### src/rtl/ex_branch_resolve.sv
// EX-stage branch resolution: evaluates RV32I branch conditions, flags
// mispredicts, drives the wrong-path kill window and keeps statistics.
module ex_branch_resolve #(
    parameter int FLUSH_CYCLES = 2,
    parameter int CNT_W        = 32
) (
    input  logic             clk,
    input  logic             reset,
    input  logic             ID_branch,
    input  logic [2:0]       ID_funct3,
    input  logic             ID_pred_take,
    input  logic [31:0]      ID_rs1_val,
    input  logic [31:0]      ID_rs2_val,
    input  logic             EX_stall,
    input  logic             stat_clear,
    output logic             EX_branch,
    output logic             EX_zero,
    output logic             EX_flush,
    output logic             EX_kill,
    output logic             EX_illegal,
    output logic [CNT_W-1:0] stat_branches,
    output logic [CNT_W-1:0] stat_mispredicts
);

    localparam int KW = (FLUSH_CYCLES > 1) ? $clog2(FLUSH_CYCLES) : 1;
    localparam logic [KW-1:0] KILL_INIT = KW'(FLUSH_CYCLES - 1);

    typedef struct packed {
        logic        valid;
        logic [2:0]  funct3;
        logic        pred_take;
        logic [31:0] rs1;
        logic [31:0] rs2;
    } ex_reg_t;

    ex_reg_t         ex_q, ex_d;
    logic [KW-1:0]   kill_q, kill_d;
    logic [CNT_W-1:0] br_q, br_d;
    logic [CNT_W-1:0] mp_q, mp_d;

    logic taken;
    logic illegal;
    logic eq;
    logic lt_s;
    logic lt_u;

    assign eq   = (ex_q.rs1 == ex_q.rs2);
    assign lt_s = ($signed(ex_q.rs1) < $signed(ex_q.rs2));
    assign lt_u = (ex_q.rs1 < ex_q.rs2);

    always_comb begin
        taken   = 1'b0;
        illegal = 1'b0;
        unique case (ex_q.funct3)
            3'b000: taken = eq;
            3'b001: taken = ~eq;
            3'b100: taken = lt_s;
            3'b101: taken = ~lt_s;
            3'b110: taken = lt_u;
            3'b111: taken = ~lt_u;
            3'b010,
            3'b011: illegal = 1'b1;
        endcase
    end

    assign EX_branch  = ex_q.valid & ~EX_stall;
    assign EX_zero    = EX_branch & taken;
    assign EX_illegal = EX_branch & illegal;
    assign EX_flush   = EX_branch & (taken != ex_q.pred_take);
    assign EX_kill    = EX_flush | (kill_q != '0);

    // Anything entering during a kill cycle is wrong-path and dropped.
    always_comb begin
        ex_d = ex_q;
        if (!EX_stall) begin
            ex_d.valid     = ID_branch & ~EX_kill;
            ex_d.funct3    = ID_funct3;
            ex_d.pred_take = ID_pred_take;
            ex_d.rs1       = ID_rs1_val;
            ex_d.rs2       = ID_rs2_val;
        end
    end

    always_comb begin
        kill_d = kill_q;
        if (EX_flush) begin
            kill_d = KILL_INIT;
        end else if ((kill_q != '0) && !EX_stall) begin
            kill_d = kill_q - 1'b1;
        end
    end

    always_comb begin
        br_d = br_q;
        mp_d = mp_q;
        if (stat_clear) begin
            br_d = '0;
            mp_d = '0;
        end else begin
            if (EX_branch && (br_q != '1)) br_d = br_q + 1'b1;
            if (EX_flush && (mp_q != '1))  mp_d = mp_q + 1'b1;
        end
    end

    always_ff @(posedge clk or negedge reset) begin
        if (!reset) begin
            ex_q   <= '0;
            kill_q <= '0;
            br_q   <= '0;
            mp_q   <= '0;
        end else begin
            ex_q   <= ex_d;
            kill_q <= kill_d;
            br_q   <= br_d;
            mp_q   <= mp_d;
        end
    end

    assign stat_branches    = br_q;
    assign stat_mispredicts = mp_q;

    a_no_flush_in_kill : assert property (
        @(posedge clk) disable iff (!reset)
        !(EX_flush && (kill_q != '0))
    );

endmodule
### config.mk
export PLATFORM = ihp-sg13g2
export DESIGN_NAME = ex_branch_resolve
export DESIGN_NICKNAME = d
export VERILOG_FILES = /design/src/rtl/ex_branch_resolve.sv
export SDC_FILE = /design/constraint.sdc
export NUM_CORES = 1
export LEC_CHECK = 0
export BUFFER_PORTS_ARGS = -buffer_cell sg13g2_buf_4
export CORE_MARGIN = 20
export CORE_UTILIZATION = 23
export CTS_BUF_LIST = sg13g2_buf_4
export DETAILED_ROUTE_END_ITERATION = 8
export PLACE_DENSITY_LB_ADDON = 0.25
export SYNTH_ARGS = -nofsm -noshare
export SYNTH_HDL_FRONTEND = slang
export SYNTH_SLANG_ARGS = --single-unit
### constraint.sdc
create_clock -name clk -period 3 [get_ports clk]
set_clock_uncertainty 0.1 [all_clocks]
set_input_delay 0.6 -clock clk [delete_from_list [all_inputs] [get_ports clk]]
set_output_delay 0.6 -clock clk [all_outputs]
set_load 0.02 [all_outputs]
### ihp-sg13g2_excerpts/config.mk
# Some lines of ihp-sg13g2/config.mk
# A value set with ?= is a default, which the design's own settings replace.
export DONT_USE_CELLS += \
sg13g2_lgcp_1 \
sg13g2_sighold \
sg13g2_slgcp_1 \
sg13g2_dfrbp_2
export MIN_ROUTING_LAYER    ?= Metal2
export MAX_ROUTING_LAYER    ?= Metal5
### ihp-sg13g2_excerpts/tech.lef
# Some lines of ihp-sg13g2/lef/sg13g2_tech.lef
LAYER Metal2
  TYPE ROUTING ;
  DIRECTION VERTICAL ;
  PITCH 0.48 ;
  WIDTH 0.20 ;
END Metal2
LAYER Metal3
  TYPE ROUTING ;
  DIRECTION HORIZONTAL ;
  PITCH 0.42 ;
  WIDTH 0.20 ;
END Metal3
LAYER Metal4
  TYPE ROUTING ;
  DIRECTION VERTICAL ;
  PITCH 0.48 ;
  WIDTH 0.20 ;
END Metal4
LAYER Metal5
  TYPE ROUTING ;
  DIRECTION HORIZONTAL ;
  PITCH 0.42 ;
  WIDTH 0.20 ;
END Metal5
# Some lines of ihp-sg13g2/lef/sg13g2_stdcell.lef
SITE CoreSite
  CLASS CORE ;
  SIZE 0.48 BY 3.78 ;
END CoreSite
### ihp-sg13g2_excerpts/setRC.tcl
# Some lines of ihp-sg13g2/setRC.tcl
# kohm/um and pF/um, for estimates until the routed wires are extracted.
set_layer_rc -layer Metal2 -resistance 2.53519E-03 -capacitance 1.69121E-04
set_layer_rc -layer Metal3 -resistance 1.54329E-03 -capacitance 1.82832E-04
set_layer_rc -layer Metal4 -resistance 6.31424E-04 -capacitance 1.66454E-04
set_layer_rc -layer Metal5 -resistance 6.84051E-04 -capacitance 8.57431E-05
set_wire_rc -signal -resistance 2.07259E-03 -capacitance 1.73072E-04
set_wire_rc -clock -resistance 2.48603E-03 -capacitance 1.44812E-04
### ihp-sg13g2_excerpts/cells.lib
/* An excerpt, not the whole library; the values are those that the flow read. Cells: for some kinds
   of gate, the type with the most instances after synthesis (run 1). It also covers part of the
   worst setup path after synthesis (run 1). Some of that path's arcs have their delay table, in
   full. Where several tables fit an arc's edges, the slowest sets its delay; tables that set no
   delay on this path are left out. Everything else is left out. */
/* ihp-sg13g2/lib/sg13g2_stdcell_typ_1p20V_25C.lib */
library (sg13g2_stdcell_typ_1p20V_25C) {
  delay_model : table_lookup;
  capacitive_load_unit (1,pf);
  leakage_power_unit : "1pW";
  time_unit : "1ns";
  voltage_unit : "1V";
  nom_temperature : 25;
  nom_voltage : 1.2;
  operating_conditions (sg13g2_stdcell_typ_1p20V_25C) {
    process : 1;
    temperature : 25;
    voltage : 1.2;
  }
  lu_table_template (TIMING_DELAY_7x7ds1) {
    variable_1 : input_net_transition;
    variable_2 : total_output_net_capacitance;
  }
  cell (sg13g2_dfrbpq_1) {
    area : 48.9888;
    cell_leakage_power : 510.516;
    pin (Q) {
      direction : "output";
      function : "IQ";
      timing () {
        related_pin : "CLK";
        timing_sense : non_unate;
        timing_type : rising_edge;
        cell_rise (TIMING_DELAY_7x7ds1) {
          index_1 ("0.0186, 0.0966, 0.174, 0.3294, 0.6408, 1.263, 2.5074");
          index_2 ("0.001, 0.0234, 0.039, 0.0648, 0.108, 0.18, 0.3");
          values ( \
            "0.156312, 0.221556, 0.264872, 0.336742, 0.456284, 0.655461, 0.98727", \
            "0.193883, 0.259702, 0.303134, 0.374646, 0.494267, 0.693571, 1.02603", \
            "0.219552, 0.28525, 0.328671, 0.400172, 0.519756, 0.718981, 1.05283", \
            "0.258003, 0.323679, 0.367198, 0.438686, 0.558207, 0.75734, 1.0894", \
            "0.313349, 0.378983, 0.422406, 0.494019, 0.613563, 0.812697, 1.14462", \
            "0.389671, 0.455303, 0.498808, 0.570266, 0.689911, 0.889149, 1.22102", \
            "0.492522, 0.55849, 0.601935, 0.673454, 0.793027, 0.992345, 1.32417" \
          );
        }
      }
    }
    pin (CLK) {
      direction : "input";
      capacitance : 0.00276968;
      rise_capacitance : 0.00296935;
      fall_capacitance : 0.00253673;
    }
    pin (D) {
      direction : "input";
      capacitance : 0.00141962;
      rise_capacitance : 0.00140953;
      fall_capacitance : 0.00142972;
    }
    pin (RESET_B) {
      direction : "input";
      capacitance : 0.00508666;
      rise_capacitance : 0.00509659;
      fall_capacitance : 0.00507838;
    }
    ff (IQ,IQN) {
      clear : "RESET_B'";
      clocked_on : "CLK";
      next_state : "D";
    }
  }
  cell (sg13g2_inv_1) {
    area : 5.4432;
    cell_leakage_power : 63.0032;
    pin (Y) {
      direction : "output";
      function : "!(A)";
    }
    pin (A) {
      direction : "input";
      capacitance : 0.00286745;
      rise_capacitance : 0.0029192;
      fall_capacitance : 0.00281571;
    }
  }
  cell (sg13g2_mux2_1) {
    area : 18.144;
    cell_leakage_power : 246.339;
    pin (X) {
      direction : "output";
      function : "(!S*A0)+(S*A1)";
    }
    pin (A0) {
      direction : "input";
      capacitance : 0.00278055;
      rise_capacitance : 0.00282301;
      fall_capacitance : 0.00273808;
    }
    pin (A1) {
      direction : "input";
      capacitance : 0.00288461;
      rise_capacitance : 0.0029269;
      fall_capacitance : 0.00284232;
    }
    pin (S) {
      direction : "input";
      capacitance : 0.00505031;
      rise_capacitance : 0.00509659;
      fall_capacitance : 0.00500403;
    }
  }
  cell (sg13g2_nand2_1) {
    area : 7.2576;
    cell_leakage_power : 81.2456;
    pin (Y) {
      direction : "output";
      function : "!(A*B)";
    }
    pin (A) {
      direction : "input";
      capacitance : 0.00288593;
      rise_capacitance : 0.00292764;
      fall_capacitance : 0.00284422;
    }
    pin (B) {
      direction : "input";
      capacitance : 0.00297812;
      rise_capacitance : 0.00309603;
      fall_capacitance : 0.0028602;
    }
  }
  cell (sg13g2_nor2_1) {
    area : 7.2576;
    cell_leakage_power : 82.9235;
    pin (Y) {
      direction : "output";
      function : "!(A+B)";
    }
    pin (A) {
      direction : "input";
      capacitance : 0.00304068;
      rise_capacitance : 0.00301218;
      fall_capacitance : 0.00306918;
    }
    pin (B) {
      direction : "input";
      capacitance : 0.00291906;
      rise_capacitance : 0.00299277;
      fall_capacitance : 0.00284534;
    }
  }
  cell (sg13g2_nor4_2) {
    area : 21.7728;
    pin (Y) {
      direction : "output";
      function : "!(A+B+C+D)";
      timing () {
        related_pin : "B";
        timing_sense : negative_unate;
        timing_type : combinational;
        cell_rise (TIMING_DELAY_7x7ds1) {
          index_1 ("0.0186, 0.0966, 0.174, 0.3294, 0.6408, 1.263, 2.5074");
          index_2 ("0.001, 0.0468, 0.078, 0.1296, 0.216, 0.36, 0.6");
          values ( \
            "0.106402, 0.381209, 0.565723, 0.870422, 1.38039, 2.23012, 3.64633", \
            "0.131772, 0.407908, 0.592791, 0.898184, 1.40872, 2.25888, 3.6756", \
            "0.148284, 0.429142, 0.614416, 0.91995, 1.43094, 2.28123, 3.69725", \
            "0.171035, 0.469407, 0.655678, 0.961455, 1.47611, 2.32276, 3.73989", \
            "0.198486, 0.541047, 0.735455, 1.04524, 1.55715, 2.40812, 3.82583", \
            "0.229612, 0.652975, 0.869757, 1.19948, 1.724, 2.5772, 3.99471", \
            "0.283305, 0.82364, 1.08197, 1.45514, 2.02385, 2.90841, 4.33699" \
          );
        }
      }
    }
    pin (A) {
      direction : "input";
      capacitance : 0.00575888;
      rise_capacitance : 0.00569235;
      fall_capacitance : 0.0058254;
    }
    pin (B) {
      direction : "input";
      capacitance : 0.00571716;
      rise_capacitance : 0.00569981;
      fall_capacitance : 0.0057345;
    }
    pin (C) {
      direction : "input";
      capacitance : 0.00567206;
      rise_capacitance : 0.00570015;
      fall_capacitance : 0.00564397;
    }
    pin (D) {
      direction : "input";
      capacitance : 0.00553397;
      rise_capacitance : 0.00571868;
      fall_capacitance : 0.00534926;
    }
  }
  cell (sg13g2_xnor2_1) {
    area : 14.5152;
    pin (Y) {
      direction : "output";
      function : "!(A^B)";
      timing () {
        related_pin : "B";
        timing_sense : positive_unate;
        timing_type : combinational;
        when : "A";
        cell_rise (TIMING_DELAY_7x7ds1) {
          index_1 ("0.0186, 0.0966, 0.174, 0.3294, 0.6408, 1.263, 2.5074");
          index_2 ("0.001, 0.0234, 0.039, 0.0648, 0.108, 0.18, 0.3");
          values ( \
            "0.0680719, 0.134896, 0.177704, 0.248856, 0.36832, 0.567506, 0.899342", \
            "0.100331, 0.168662, 0.211868, 0.283028, 0.402285, 0.601294, 0.933372", \
            "0.121679, 0.190904, 0.234317, 0.305513, 0.424818, 0.623668, 0.955764", \
            "0.151833, 0.223555, 0.266759, 0.337825, 0.457747, 0.656362, 0.988317", \
            "0.193827, 0.272249, 0.315637, 0.386263, 0.505466, 0.704191, 1.03646", \
            "0.248798, 0.339586, 0.384086, 0.45566, 0.573466, 0.77121, 1.1025", \
            "0.320612, 0.432492, 0.480335, 0.552726, 0.672576, 0.87284, 1.20327" \
          );
        }
      }
    }
    pin (A) {
      direction : "input";
      capacitance : 0.00562179;
      rise_capacitance : 0.00565498;
      fall_capacitance : 0.0055886;
    }
    pin (B) {
      direction : "input";
      capacitance : 0.00508831;
      rise_capacitance : 0.00510961;
      fall_capacitance : 0.00506701;
    }
  }
}
-- The excerpt's cells in the synthesized netlist (run 1)
- cells by type (cell ; number ; area of all instances (um2)):
    dfrbpq_1 ; 134 ; 6564.5
    mux2_1 ; 88 ; 1596.7
    nor2_1 ; 80 ; 580.6
    inv_1 ; 46 ; 250.4
    nand2_1 ; 31 ; 225.0
    xnor2_1 ; 30 ; 435.5
    nor4_2 ; 5 ; 108.9
    types not in the excerpt (28) ; 332 ; 3537.9
    total ; 746 ; 13299.4

-- Cell delays on the worst setup path before layout (run 1)
OpenSTA, ideal clock, no wires.
- path kind: register to output
- launch clock arrival: 0.0000 ns
- arcs (cell ; timing arc ; transitions ; input slew (ns) ; output load (pF) ; cell delay (ns)):
    dfrbpq_1 ; CLK to Q ; rise to rise ; 0.0000 ; 0.0169 ; 0.1934
    xnor2_1 ; B to Y ; rise to rise ; 0.0780 ; 0.0031 ; 0.0991
    nand4_1 ; C to Y ; rise to fall ; 0.0657 ; 0.0082 ; 0.1527
    or4_1 ; B to X ; fall to fall ; 0.1306 ; 0.0055 ; 0.2340
    or4_1 ; B to X ; fall to fall ; 0.0504 ; 0.0085 ; 0.2214
    nor4_2 ; B to Y ; fall to rise ; 0.0598 ; 0.0051 ; 0.1445
    xnor2_1 ; B to Y ; rise to rise ; 0.1098 ; 0.0064 ; 0.1203
    a22oi_1 ; B1 to Y ; rise to fall ; 0.0951 ; 0.0028 ; 0.0732
    mux2_2 ; A1 to X ; fall to fall ; 0.0534 ; 0.0130 ; 0.1551
    xor2_1 ; B to X ; fall to fall ; 0.0518 ; 0.0136 ; 0.1290
    buf_4 ; A to X ; fall to fall ; 0.1009 ; 0.0324 ; 0.1234
    o21ai_1 ; A2 to Y ; fall to rise ; 0.0415 ; 0.0200 ; 0.2026
- arrival: 1.8488 ns
- data required time: 2.3000 ns
- slack: 0.4512 ns

==> flow_metrics.py, run 1 <==
metrics = {
    "clock_network": {
        "path_clk_slew_ps": 40,
        "tritoncts": "built",
        "numCtsBuffers": 49,
        "htreeDepth": 5,
        "cts-root-buf": "buf_4",
        "clk_latency_ps": 380,
        "cts_buffer_depth": 3,
        "cts.sinks": 134,
    },
    "routing": {
        "wl_mm": 30.28,
        "drc": 0,
        "drtPass1Iterations": 4,
        "drtIter0Drc": 205,
        "wirelength_metal2_mm": 15.69,
        "wl_per_cell_um": 30.01,
        "vias": 5852,
        "wl_metal4_um": 184,
        "antenna_left": 0,
        "viasPerCell": 5.800,
        "wl_metal3_mm": 14.40,
    },
    "timing": {
        "final.period_utilization_pct": 99.75,
        "setup_ws_ps": 7.460,
        "drv_fanout": 1,
        "setup_viol": 0,
        "maxSlewViolCount": 0,
        "hold_viol_final": 0,
        "relSlewSlack_pct": 83.99,
        "fmax_mhz": 334.2,
        "rsz0062_at_grt": "yes",
        "tightest_slew_ps": 401.5,
        "min_period_ps": 2993,
    },
    "logic_synthesis": {
        "synth_area_leaders": "dfrbpq_1 49%, mux2_1 12%, nor2_1 4.4%",
        "yosysWarnings": 1,
        "synthTopCellsByCount": "134 x dfrbpq_1, 88 x mux2_1, 80 x nor2_1, 46 x inv_1, 39 x nor2b_1",
        "ys_seq_area_share_pct": 49.36,
        "netlist.area_leader.share_pct": 49.36,
        "synth_flop_cell": "dfrbpq_1",
        "syn_area_sq_um": 13300,
        "synth-seq-cells": 134,
        "syn-instance-count": 746,
        "yosysTopAreaCell": "dfrbpq_1",
        "synth_cell_types": 35,
        "synth_most_common_cell": "dfrbpq_1",
        "avgSynthCellArea_sq_um": 17.83,
        "synth_nets": 819,
    },
    "power": {
        "p_total_mw": 4.247,
        "ir_drop_v": 0.009168,
        "leakage_nw": 2567,
        "power_density_nw_per_um2": 255.2,
    },
    "final_layout": {
        "final_nets": 1078,
        "finalInstanceArea_sq_um": 16640,
        "syn2layout_area_growth_pct": 25.13,
        "postLayoutCoreUtil_pct": 29.59,
        "drive_above_1_share_pct": 24.38,
        "antenna_cells": 0,
    },
    "setup_path": {
        "endpoint_kind": "output port",
        "worstPathMaxFanout": 3,
        "cp_data_arrival_time_ps": 2290,
        "start_kind": "flip-flop",
        "worstPathRequired_ps": 2300,
        "critPathKind": "reg2out",
    },
    "global_route": {
        "overflow": 0,
        "grt_pass1_wl_mm": 46.34,
        "track_usage_pct": 5.165,
        "grt_max_degree": 17,
        "grt_pass1_vias": 6460,
        "antenna_found_initial": 0,
    },
    "die": {
        "io_pins": 142,
        "die_w_um": 280.5,
        "rows": 62,
        "dieArea_sq_um": 78660,
        "core_sq_um": 56250,
        "die_h_um": 280.5,
        "initial_core_util_pct": 23.65,
        "n_tap_cell": 0,
    },
    "flow_run": {
        "maxCapViolCount": 0,
    },
    "placement": {
        "dpl_worst_slack_ps": 113.1,
        "routabilityCongestion": 0.5045,
        "placed_cell_area_sq_um": 15450,
        "dp_hpwl_mm": 23.25,
        "io_buffers": 141,
    },
    "status": {
        "violations": "fanout limit",
        "outcome": "finished with violations",
    },
    "min_path": {
        "worstHoldPathType": "reg2reg",
    },
}
[stage by stage]
step / hold WS (ps) / instances / setup TNS [ps]
3_3_place_gp: 209.4 / 907 / 0
6_report: 212.4 / 1009 / 0
3_5_place_dp: 207.5 / 907 / 0
4_1_cts: 217.8 / 1003 / -154.7
5_1_grt: 233.9 / 1009 / -624.4
2_1_floorplan: 178.1 / 746 / 0
[logic make-up (layout without fill, tap and decap cells)]
logic type,count (synthesis),after routing,synth area share (%)
AOI/OAI and AO/OA,67,67,5.306
xor gates and xnor gates,57,57,6.221
buffers and inverters,82,345,4.188
DFF,134,134,49.36
muxes,89,89,12.16
and+or+nand+nor,317,317,22.77
[registers in the layout, indices dropped and copies added (netlist names)]
signal,cells
ex_q,69
stat_branches,32
stat_mispredicts,32
kill_q,1
[critical path, cell delays in order (launching register included)]
cell and delay (ps):
dfrbpq_2 190, xnor2_1 120, nand4_1 170, or4_1 270, or4_1 190, nor4_2 150, xnor2_1 130, a22oi_1 80
mux2_2 180, xor2_1 130, buf_4 110, nor2_2 90, buf_8 110
[report_power, final]
group / internal (mW) / switching (mW)
Combinational: 0.280 / 0.278
Sequential: 2.52 / 0.0641
Clock: 0.602 / 0.503
Total: 3.40 / 0.845
[per-layer routing]
layer	track usage, %	share of wire [%]	vias up
Metal5	0	0	-
Metal4	0	0.61	0
Metal3	8.968	48	43
Metal2	11.96	52	2613
Metal1	-	-	3196
[layout by cell type, fill, tap and decap left out, types with 8 or more instances in the layout]
master,count
dfrbpq_1,106
nor3_2,10
nand2_1,31
or4_1,8
nand3b_1,8
nand3_1,26
nor2_1,79
xor2_1,27
xnor2_1,30
a21oi_1,21
a221oi_1,12
nand2b_1,30
and4_1,9
mux2_1,88
nand4_1,24
nor2b_1,39
buf_4,189
o21ai_1,24
dfrbpq_2,28
nor3_1,17
buf_1,99
and2_1,9
inv_1,52
[final timing paths]
path                                        end  slack [ps]  cells past startpoint              start
setup / recovery                       EX_flush           7                     12           ex_q[48]
hold / removal                stat_branches[31]         210                      2  stat_branches[31]
setup reg to reg            stat_mispredicts[9]         310                     15           ex_q[48]
hold reg to reg               stat_branches[31]         210                      2  stat_branches[31]
max in group asynchronous              ex_q[18]        1840                      3              reset
min in group asynchronous  stat_mispredicts[30]         360                      1              reset
[final cells by class]
class,count,area (sq um)
Clock inverter,6,32.66
Fill cell,3759,39600
Timing Repair Buffer,244,2840
Inverter,46,250.4
Clock buffer,49,711.2
Sequential cell,134,6615
Multi-Input combinational cell,530,6193
[timing repair]
action                     in CTS  in global routing
pin swaps                      17                 10
setup buffers                  41                  6
setup endpoints to repair       3                  3
resized for setup              28                  6
hold buffers                    0                  0
(Power assumes the default switching activity.)
==> run 2: changes to the inputs <==
--- a/config.mk
+++ b/config.mk
@@ -6,9 +6,10 @@
 export NUM_CORES = 1
 export LEC_CHECK = 0
 export BUFFER_PORTS_ARGS = -buffer_cell sg13g2_buf_4
+export CAP_MARGIN = 20
 export CORE_MARGIN = 20
 export CORE_UTILIZATION = 23
-export CTS_BUF_LIST = sg13g2_buf_4
+export CTS_BUF_LIST = sg13g2_buf_16
 export DETAILED_ROUTE_END_ITERATION = 8
 export PLACE_DENSITY_LB_ADDON = 0.25
 export SYNTH_ARGS = -nofsm -noshare
==> run 2 against run 1 <==
Against the previous run:
- the flow still finishes with violations (fanout limit)
- sequential share of layout area fell by 3.1 points
- critical path type unchanged
- worst hold slack worse by 4.6 ps
- critical endpoint unchanged
- sequential cell count unchanged
- largest power group is now clock
==> flow_metrics.py, run 2 (synthesized netlist as in run 1, its figures left out) <==
metrics = {
    "placement": {
        "routabilityCongestion": 0.5045,
        "io_buffers": 141,
        "dpl_worst_slack_ps": 113.1,
        "dpl.cell_count": 907,
        "dp_hpwl_mm": 23.25,
        "placed_cell_area_sq_um": 15450,
    },
    "timing": {
        "rsz0062_at_grt": "yes",
        "relSlewSlack_pct": 83.71,
        "setup_viol": 0,
        "fmax_mhz": 348.1,
        "min_period_ps": 2873,
        "tightest_slew_ps": 408.5,
        "maxSlewViolCount": 0,
        "final.period_utilization_pct": 95.75,
        "drv_fanout": 1,
        "hold_viol_final": 0,
        "setup_ws_ps": 127.5,
    },
    "routing": {
        "drtIter0Drc": 205,
        "drtPass1Iterations": 4,
        "wl_metal4_um": 180,
        "drc": 0,
        "viasPerCell": 5.881,
        "wl_mm": 30.29,
        "antenna_left": 0,
        "highest_layer": "Metal4",
        "vias": 5852,
        "wl_metal3_mm": 14.41,
        "wirelength_metal2_mm": 15.70,
        "wl_per_cell_um": 30.44,
    },
    "clock_network": {
        "cts_buffer_depth": 3,
        "htreeDepth": 5,
        "path_clk_slew_ps": 20,
        "cts-root-buf": "buf_16",
        "cts.sinks": 134,
        "tritoncts": "built",
        "clk_latency_ps": 290,
        "numCtsBuffers": 49,
        "postCtsHoldBufs": 0,
    },
    "die": {
        "initial_core_util_pct": 23.65,
        "rows": 62,
        "die_w_um": 280.5,
        "io_pins": 142,
        "n_tap_cell": 0,
        "dieArea_sq_um": 78660,
        "core_sq_um": 56250,
        "die_h_um": 280.5,
    },
    "min_path": {
        "worstHoldPathType": "reg2reg",
    },
    "power": {
        "power_density_nw_per_um2": 350.9,
        "ir_drop_v": 0.003356,
        "leakage_nw": 2532,
    },
    "global_route": {
        "grt_max_degree": 17,
        "grt_pass1_vias": 6356,
        "antenna_found_initial": 0,
        "grt_pass1_wl_mm": 46.05,
        "track_usage_pct": 5.157,
        "overflow": 0,
    },
    "setup_path": {
        "cp_data_arrival_time_ps": 2170,
        "worstPathMaxFanout": 4,
        "start_kind": "flip-flop",
        "endpoint_kind": "output port",
        "worstPathRequired_ps": 2300,
        "critPathKind": "reg2out",
    },
    "final_layout": {
        "layout_commonest_cell": "buf_4",
        "top_register": "ex_q",
        "antenna_cells": 0,
        "final_cell_mix": "140 x buf_4, 108 x dfrbpq_1, 88 x mux2_1, 86 x buf_1, 79 x nor2_1",
        "largest_reg_flops": 69,
        "finalInstanceArea_sq_um": 18020,
        "final_nets": 1064,
        "syn2layout_area_growth_pct": 35.47,
        "drive_above_1_share_pct": 24.42,
        "instances_no_fill": 995,
    },
    "status": {
        "violations": "fanout limit",
        "outcome": "finished with violations",
    },
    "flow_run": {
        "maxCapViolCount": 0,
    },
}
## run 2: final cells by class
cell class,instances,area [sq um]
Fill cell,3640,38230
Sequential cell,134,6612
Multi-Input combinational cell,530,6193
Timing Repair Buffer,230,2707
Clock buffer,49,2223
Inverter,46,250.4
Clock inverter,6,32.66
## run 2: stage by stage
stage               hold WS (ps)  total power [mW]  util [%]  setup TNS (ps)
finish                     207.8             6.322     32.03               0
floorplan                  178.1             2.898         -               0
global route               238.6             6.529     32.03          -251.4
CTS                        213.1             6.351     31.75               0
global placement           209.4             3.100     27.47               0
detailed placement         207.5             3.102     27.47               0
## run 2: routing by layer
| layer | track usage (%) | vias to the layer above |
|---|---|---|
| Metal3 | 8.912 | 49 |
| Metal4 | 0 | 0 |
| Metal1 | - | 3171 |
| Metal2 | 11.99 | 2632 |
| Metal5 | 0 | - |
## run 2: path summary, 6_finish.rpt
kind | startpoint | to | slack (ps) | cells after the start
worst min-delay path | stat_branches[31] | stat_branches[31] | 210 | 2
worst max-delay path | ex_q[54] | EX_flush | 130 | 12
worst min register to register | stat_branches[31] | stat_branches[31] | 210 | 2
max in group asynchronous | reset | ex_q[18] | 1750 | 3
worst max register to register | ex_q[54] | stat_mispredicts[9] | 340 | 15
min in group asynchronous | reset | stat_mispredicts[30] | 460 | 1
## run 2: worst max-delay path, stage by stage (launching register included)
cell and delay (ps):
dfrbpq_2 200, xnor2_1 90, nand4_1 170, or4_1 270, or4_1 190, nor4_2 150
xnor2_1 130, a22oi_1 80, mux2_2 180, xor2_1 130, buf_2 110, nor2_2 90
buf_8 100
## run 2: report_power, final
part / internal, mW / switching [mW]
Combinational: 0.262 / 0.266
Sequential: 2.53 / 0.0688
Clock: 2.37 / 0.826
## run 2: what timing repair did
item | CTS | global route
resized for setup | 21 | 8
endpoints found under the hold margin | 0 | 0
setup buffers | 15 | 18
setup endpoints to repair | 2 | 4
pin swaps | 18 | 8
==> run 3: changes to the inputs <==
--- a/config.mk
+++ b/config.mk
@@ -11,7 +11,7 @@
 export CORE_UTILIZATION = 23
 export CTS_BUF_LIST = sg13g2_buf_16
 export DETAILED_ROUTE_END_ITERATION = 8
-export PLACE_DENSITY_LB_ADDON = 0.25
+export PLACE_DENSITY_LB_ADDON = 0.15
 export SYNTH_ARGS = -nofsm -noshare
 export SYNTH_HDL_FRONTEND = slang
 export SYNTH_SLANG_ARGS = --single-unit
==> run 3 against run 2 <==
Against the previous run:
- critical path depth is 1 lower
- sequential power hardly changed
- worst hold slack better by 5.5 ps
- largest cell class unchanged
- highest routed layer unchanged
- sequential cell count stayed put
- largest power group unchanged
- via count is 2.3% lower
- the run still ends with fanout limit unresolved
==> flow_metrics.py, run 3 (synthesized netlist as in run 1, its figures left out) <==
metrics = {
    "die": {
        "die_w_um": 280.5,
        "die_h_um": 280.5,
        "io_pins": 142,
        "rows": 62,
        "dieArea_sq_um": 78660,
        "core_sq_um": 56250,
        "n_tap_cell": 0,
        "initial_core_util_pct": 23.65,
    },
    "global_route": {
        "antenna_found_initial": 0,
        "overflow": 0,
        "grt_pass1_vias": 6256,
        "grt_max_degree": 17,
        "track_usage_pct": 5.099,
        "grt_pass1_wl_mm": 45.14,
    },
    "setup_path": {
        "worstPathRequired_ps": 2300,
        "slowest_stage": "or4_1",
        "startpoint": "ex_q[16]",
        "cpPeakStageDelay_ps": 240,
        "cp_data_arrival_time_ps": 2190,
        "endpoint_kind": "output port",
        "critPathKind": "reg2out",
        "rr_worst_depth": 15,
        "worstPathCellList": "xnor2_1 -> nand4_1 -> or4_1 -> or4_1 -> nor4_2 -> xnor2_1 -> a22oi_1 -> mux2_2 -> xor2_1 -> o21ai_1 -> buf_4",
        "start_kind": "flip-flop",
        "timing.rr.start": "ex_q[16]",
        "worstPathMaxFanout": 5,
    },
    "power": {
        "switchingPower_mw": 1.171,
        "ir_drop_v": 0.002612,
        "power_density_nw_per_um2": 352.9,
        "swShare_pct": 18.53,
        "power_frac_comb_pct": 8.0,
        "clockPowerShare_pct": 50.9,
        "leakage_nw": 2531,
        "p_total_mw": 6.320,
        "internal_power_mw": 5.147,
        "power_frac_seq_pct": 41.1,
    },
    "timing": {
        "final.period_utilization_pct": 96.31,
        "fmax_mhz": 346.1,
        "rsz0062_at_grt": "yes",
        "relSlewSlack_pct": 80.23,
        "maxSlewViolCount": 0,
        "setup_viol": 0,
        "min_period_ps": 2889,
        "tightest_slew_ps": 495.7,
        "drv_fanout": 1,
        "tns_ps": 0,
        "hold_viol_final": 0,
    },
    "final_layout": {
        "num-fill-cells": 3659,
        "syn2layout_area_growth_pct": 34.68,
        "layout_commonest_cell": "buf_4",
        "regArea_sq_um": 6608,
        "top_register": "ex_q",
        "final_cell_mix": "140 x buf_4, 110 x dfrbpq_1, 88 x mux2_1, 80 x nor2_1, 74 x buf_1",
        "antenna_cells": 0,
        "final_nets": 1052,
        "multi_input_comb_area_sq_um": 6178,
        "drive_above_1_share_pct": 24.31,
        "largest_reg_flops": 69,
    },
    "routing": {
        "viasPerCell": 5.815,
        "wl_per_cell_um": 30.89,
        "drtPass1Iterations": 4,
        "wl_mm": 30.36,
        "vias": 5716,
        "drc": 0,
        "antenna_left": 0,
        "drtIter0Drc": 153,
    },
    "flow_run": {
        "maxCapViolCount": 0,
    },
    "min_path": {
        "worstHoldStart": "stat_branches[31]",
        "holdPathStages": 2,
        "worstHoldPathType": "reg2reg",
    },
    "clock_network": {
        "cts.sinks": 134,
        "htreeDepth": 5,
        "clk_latency_ps": 290,
        "path_clk_slew_ps": 20,
        "cts_buffer_depth": 3,
        "numCtsBuffers": 49,
        "cts-root-buf": "buf_16",
        "tritoncts": "built",
    },
    "status": {
        "outcome": "finished with violations",
        "violations": "fanout limit",
    },
    "placement": {
        "io_buffers": 141,
        "dp_hpwl_mm": 23.44,
        "routabilityCongestion": 0.5003,
    },
}
## run 3: cell types whose count changed in the layout (fill, tap and decap cells not counted), sizes merged
cell,previous run,this run
buf,279,267
## run 3: metal layers
layer / GRT usage [%] / routed length [um] / vias up
Metal2: 12.07 / 16180 / 2545
Metal5: 0 / 0 / -
Metal4: 0 / 132 / 0
Metal3: 8.642 / 14040 / 21
Metal1: - / - / 3150
## run 3: timing repair
action | CTS | global route
gates cloned | 0 | 0
hold buffers | 0 | 0
gates resized for setup | 2 | 23
endpoints found under the setup margin | 2 | 3
setup buffers | 5 | 14
pin swaps | 8 | 22
## run 3: power by group through the flow
stage	clock [mW]	combinational, mW	sequential (mW)
6_report	3.22	0.503	2.60
5_1_grt	3.35	0.564	2.61
4_1_cts	3.26	0.502	2.59
3_5_place_dp	0	0.493	2.61
3_3_place_gp	0	0.498	2.60
2_1_floorplan	0	0.314	2.58
## run 3: critical path, delay by kind of cell (launching register included)
kind                      cells  cell delay (ps)
AOI/OAI and AO/OA             2              200
DFF                           1              200
xor gates and xnor gates      3              400
and+or+nand+nor               4              790
muxes                         1              170
buffers and inverters         1              130
## run 3: path summary, 6_finish.rpt
| path | slack, ps | to |
|---|---|---|
| setup / recovery | 110 | EX_kill |
| hold / removal | 210 | stat_branches[31] |
| setup reg to reg | 260 | stat_mispredicts[8] |
| hold reg to reg | 210 | stat_branches[31] |
| max in group asynchronous | 1630 | stat_branches[27] |
| min in group asynchronous | 430 | ex_q[19] |
## run 3: layout make-up
type | count | area share (%)
Inverter | 46 | 1.398
Timing Repair Buffer | 218 | 14.63
Sequential cell | 134 | 36.89
Clock inverter | 6 | 0.1823
Clock buffer | 49 | 12.41
Multi-Input combinational cell | 530 | 34.49
## run 3: stage by stage
step / std cells / area, sq um / hold slack (ps) / worst slack, ps / util, %
5_1_grt: 983 / 17910 / 236.3 / -85.87 / 31.85
2_1_floorplan: 746 / 13300 / 178.1 / 451.2 / -
3_5_place_dp: 909 / 15470 / 212.8 / 166.1 / 27.50
4_1_cts: 969 / 17760 / 218.9 / 34.06 / 31.58
6_report: 983 / 17910 / 213.3 / 110.8 / 31.85
3_3_place_gp: 909 / 15470 / 215.0 / 216.1 / 27.50
